===== src/rtl/regfile_scoreboard.sv =====
// Integer register file with per-register pending-write scoreboard (x0 hardwired to zero).
// Latency: reads, rbusy and dbg_data are combinational; writes, reservations and busy_cnt update on the clk edge.
// Backpressure: none; the hazard unit stalls decode using rbusy.
//
// Ports:
//   clk, rst_n            core clock, asynchronous active-low reset (clears all state)
//   raddr/rdata/rbusy     NRP packed read ports: address, data, outstanding-reservation flag
//   we/waddr/wdata        writeback port; a write also clears the target's reservation
//   rsv_valid/rsv_addr    decode reserves rd as pending-write
//   flush                 drops every reservation; a same-edge write still lands
//   busy_cnt              registered count of reserved registers
//   dbg_addr/dbg_data     debug read port, always from stored state
//
// Optional: define REGFILE_BYPASS_EN for write-to-read forwarding on the read ports.
module regfile_scoreboard #(
  parameter int XLEN  = 64,
  parameter int NREGS = 32,
  parameter int AW    = 5,
  parameter int NRP   = 2
) (
  input  logic                clk,
  input  logic                rst_n,
  input  logic [NRP*AW-1:0]   raddr,
  output logic [NRP*XLEN-1:0] rdata,
  output logic [NRP-1:0]      rbusy,
  input  logic                we,
  input  logic [AW-1:0]       waddr,
  input  logic [XLEN-1:0]     wdata,
  input  logic                rsv_valid,
  input  logic [AW-1:0]       rsv_addr,
  input  logic                flush,
  output logic [AW:0]         busy_cnt,
  input  logic [AW-1:0]       dbg_addr,
  output logic [XLEN-1:0]     dbg_data
);

  // Storage spans the full address space so any address indexes safely;
  // entries 0 and >= NREGS are never written and stay at their reset value of 0.
  localparam int DEPTH = 1 << AW;

  logic [XLEN-1:0] regs [DEPTH];
  logic [DEPTH-1:0] busy;
  logic [DEPTH-1:0] busy_nxt;
  logic [AW:0]      cnt_nxt;
  logic             wr_ok;
  logic             rsv_ok;

  function automatic logic valid_idx(input logic [AW-1:0] a);
    return (a != '0) && ({1'b0, a} < (AW+1)'(NREGS));
  endfunction

  assign wr_ok  = we && valid_idx(waddr);
  assign rsv_ok = rsv_valid && valid_idx(rsv_addr) && !flush;

  // Reservation is applied after the writeback clear so a new producer
  // wins over a same-edge writeback to the same register.
  always_comb begin
    busy_nxt = busy;
    if (flush) begin
      busy_nxt = '0;
    end else begin
      if (wr_ok)  busy_nxt[waddr]    = 1'b0;
      if (rsv_ok) busy_nxt[rsv_addr] = 1'b1;
    end
  end

  always_comb begin
    cnt_nxt = '0;
    for (int r = 0; r < DEPTH; r++) begin
      cnt_nxt = cnt_nxt + (AW+1)'(busy_nxt[r]);
    end
  end

  always_ff @(posedge clk or negedge rst_n) begin
    if (!rst_n) begin
      for (int r = 0; r < DEPTH; r++) begin
        regs[r] <= '0;
      end
    end else if (wr_ok) begin
      regs[waddr] <= wdata;
    end
  end

  always_ff @(posedge clk or negedge rst_n) begin
    if (!rst_n) begin
      busy     <= '0;
      busy_cnt <= '0;
    end else begin
      busy     <= busy_nxt;
      busy_cnt <= cnt_nxt;
    end
  end

  // rdata is the two's-complement register value; no sign handling is needed here.
  for (genvar i = 0; i < NRP; i++) begin : g_rd
    logic [AW-1:0] ra;
    assign ra = raddr[i*AW +: AW];
`ifdef REGFILE_BYPASS_EN
    // Forwarding is gated by rst_n so the ports read zero throughout reset.
    logic hit;
    assign hit = rst_n && wr_ok && (ra == waddr);
    assign rdata[i*XLEN +: XLEN] = hit ? wdata : regs[ra];
    assign rbusy[i] = hit ? (rsv_valid && (rsv_addr == waddr)) : busy[ra];
`else
    assign rdata[i*XLEN +: XLEN] = regs[ra];
    assign rbusy[i] = busy[ra];
`endif
  end

  assign dbg_data = regs[dbg_addr];

endmodule


===== config.mk =====
export PLATFORM = ihp-sg13g2
export DESIGN_NAME = regfile_scoreboard
export DESIGN_NICKNAME = d
export VERILOG_FILES = /design/src/rtl/regfile_scoreboard.sv
export SDC_FILE = /design/constraint.sdc
export NUM_CORES = 2
export LEC_CHECK = 0
export ABC_CLOCK_PERIOD_IN_PS = 6600
export BUFFER_PORTS_ARGS = -buffer_cell sg13g2_buf_2
export CAP_MARGIN = 20
export CORE_MARGIN = 20
export CORE_UTILIZATION = 48
export DETAILED_ROUTE_END_ITERATION = 8
export PLACE_DENSITY = 0.64
export SLEW_MARGIN = 25
export SYNTH_ARGS = -nofsm -noshare
export SYNTH_HDL_FRONTEND = slang
export SYNTH_SLANG_ARGS = --single-unit

===== constraint.sdc =====
create_clock -name clk -period 6.6 [get_ports clk]
set_clock_uncertainty 0.1 [all_clocks]
set_input_delay 1.32 -clock clk [delete_from_list [all_inputs] [get_ports clk]]
set_output_delay 1.32 -clock clk [all_outputs]
set_load 0.1 [all_outputs]

==> flow_summary.ini <==
[run_status]
status = finished, violations left
violations = max-fanout violations

[clock_tree]
cts_max_level = 6
cts.repair.resized = 0
clockRootBuffer = buf_16
cts_sinks = 2022
clockBufferDepth = 4
postCtsSetupRepairBufs = 0
worstSkewPairLatency_ns = 0.47
path_clk_slew_ns = 0.03
postCtsHoldBufs = 0
cts_tree = built
numCtsBuffers = 334

[layout]
multi_input_area_mm2 = 0.118
layout_common_cells = 2451 x mux2_1, 2022 x dfrbpq_1, 1690 x buf_1
fillerInstances = 25500
final_nets = 9831
area_delta_synth_final_pct = 3.37
final-seq-area_mm2 = 0.0991
drive_above_1_share = 0.0756
mostFrequentLayoutCell = mux2_1

[timing]
rsz0062_at_grt = no
setup_tns_ns = 0
final_max_slew_viol_count = 0
max_clock_freq_mhz = 188
fin_crit_ns = 5.33
setup_violations = 0
hold_violations = 0
finalCritPeriodShare = 0.807
worst_slew_pin_slew_ns = 1.67
drv_fanout = 2
slew-limit-headroom = 0.333

[worst_hold_path]
hold_path.class = flop to flop
hold_path_depth = 1
min_from = busy[0]

[global_route]
grt_max_degree = 17
grt_pass1_wl_um = 820000
grt_pass1_vias = 87600
antenna_found_initial = 10
grtUsageTotal = 0.129
grt_overflow = 0

[detailed_routing]
drt_iter0_drc = 5555
detail_route.wl_per_cell_um = 60.1
drtPass1Iterations = 6
drc = 0
route.vias.total = 84300
ant_nets = 0
wl_um = 586000
routed_via_density = 8.65

[logic_synthesis]
syn_area_mm2 = 0.241
yosys.area_share.xor_xnor = 0.00325
syn_area_per_cell_um2 = 23.0
ys_warn_count = 1
synthDistinctLibCells = 37
yosys.area_share.simple = 0.0222
synth_compound_area_frac = 0.0238
synthMuxAreaShare = 0.441
ys_seq_area_frac = 0.411
synthCells = 10500
synth_comb_area_leader = multiplexers
synth_nets = 10600
synth_seq_cells = 2022

[critical_path]
endpoint_kind = primary output
cp_max_fo = 8
arrival_ns = 3.91
required_ns = 5.18
reg2reg_from = busy[7]
start_kind = input port
path_class = input port to primary output
crit_start = raddr[7]
r2r_cells = 14

[die]
die_w_um = 748
io_pins = 294
initial_core_util = 0.484
dieArea_mm2 = 0.560
nWellTaps = 0
die_h_um = 748
core-area_mm2 = 0.498
num_rows = 186

[power]
p_leak_nw = 17500
p_total_mw = 39.9
power.density_mw_per_mm2 = 160
ir_drop_uv = 5260

[place]
portBuffers = 293
dp_hpwl_um = 442000
gp_congestion = 0.505

[run]
maxCapViolations = 0
## synth_stat cells
master / count / area, um2
nand3_1: 52 / 472
nor3_1: 130 / 1180
or3_1: 7 / 88.9
nor3_2: 2 / 32.7
and3_1: 11 / 140
nor4_2: 3 / 65.3
nand2_1: 83 / 602
xnor2_1: 43 / 624
nor2b_1: 130 / 1180
inv_1: 99 / 539
nand3b_1: 6 / 76.2
xor2_1: 11 / 160
o21ai_1: 88 / 798
nor2_1: 60 / 435
and4_1: 4 / 58.1
nand2b_1: 27 / 245
dfrbpq_1: 2022 / 99100
nor4_1: 12 / 131
nand4_1: 20 / 218
mux4_1: 1620 / 61700
buf_2: 44 / 399
mux2_1: 2451 / 44500
buf_1: 3084 / 22400
a21o_1: 94 / 1190
or2_1: 9 / 81.6
or4_1: 10 / 145
a221oi_1: 132 / 1920
nor2b_2: 1 / 12.7
a22oi_1: 106 / 1150
inv_2: 1 / 7.26
buf_4: 14 / 203
a21oi_1: 68 / 617
and2_1: 17 / 154
buf_8: 12 / 283
a21o_2: 1 / 14.5
a21oi_2: 3 / 43.5
nor2_2: 3 / 32.7
## logic make-up (layout without fill, tap and decap cells)
family                 Yosys count  in the layout
XOR/XNOR                        54             54
other                            0              2
AO/OA/AOI/OAI                  492            492
buffers and inverters         3254           2514
multiplexers                  4071           4071
AND/OR/NAND/NOR                587            587
flip-flops                    2022           2022
## sequential cells by signal, summed over array words and instances, names as in the netlist
| register | count |
|---|---|
| regs | 1984 |
| busy | 32 |
| busy_cnt | 6 |
## through the flow
step / std cells / setup WS (ns) / hold WS, ns / area (um2) / util
after CTS: 9740 / 1.20 / 0.176 / 249000 / 0.500
after global routing: 9740 / 1.07 / 0.191 / 249000 / 0.500
after floorplan: 10500 / 1.97 / 0.213 / 241000 / -
after global placement: 9401 / 1.17 / 0.163 / 234000 / 0.470
after detailed placement: 9401 / 1.21 / 0.167 / 234000 / 0.470
final: 9742 / 1.27 / 0.176 / 249000 / 0.500
## routing by layer
layer   share of wire  up-vias  routed length [um]  GRT usage
Metal2           0.49    42500              285000      0.294
Metal3           0.48     2407              280000      0.224
Metal4          0.033       59               19300    0.00457
Metal5         0.0015        -                 874   0.000324
Metal1              -    39300                   -          -
## power breakdown
part           internal (mW)  switching, mW
clock                   7.44           3.97
sequential              19.7           1.65
combinational           3.95           3.24
total                   31.0           8.86
## area by class of cell
class / instances / area share
diodes: 2 / 0.0000437
clock buffers: 337 / 0.0614
clock inverters: 2 / 0.0000437
multi-input cells: 5204 / 0.474
flip-flops and latches: 2022 / 0.398
inverters: 100 / 0.00219
repair buffers: 2075 / 0.0646
## worst max-delay path, stage by stage
cell,delay (ns)
buf_2,0.18
nor2b_1,0.81
buf_1,0.36
buf_1,0.37
a221oi_1,0.19
nor3_1,0.13
a21o_1,0.14
mux2_1,0.17
buf_2,0.25
## path summary, 6_finish.rpt
| check | endpoint | slack (ns) |
|---|---|---|
| setup reg to reg | busy_cnt[4] | 3.52 |
| hold reg to reg | busy[0] | 0.18 |
| max in group asynchronous | regs[850] | 3.43 |
| hold / removal | busy[0] | 0.18 |
| min in group asynchronous | regs[1912] | 1.44 |
| setup / recovery | rdata[106] | 1.27 |
No activity file was read; power rests on OpenSTA's default activity.
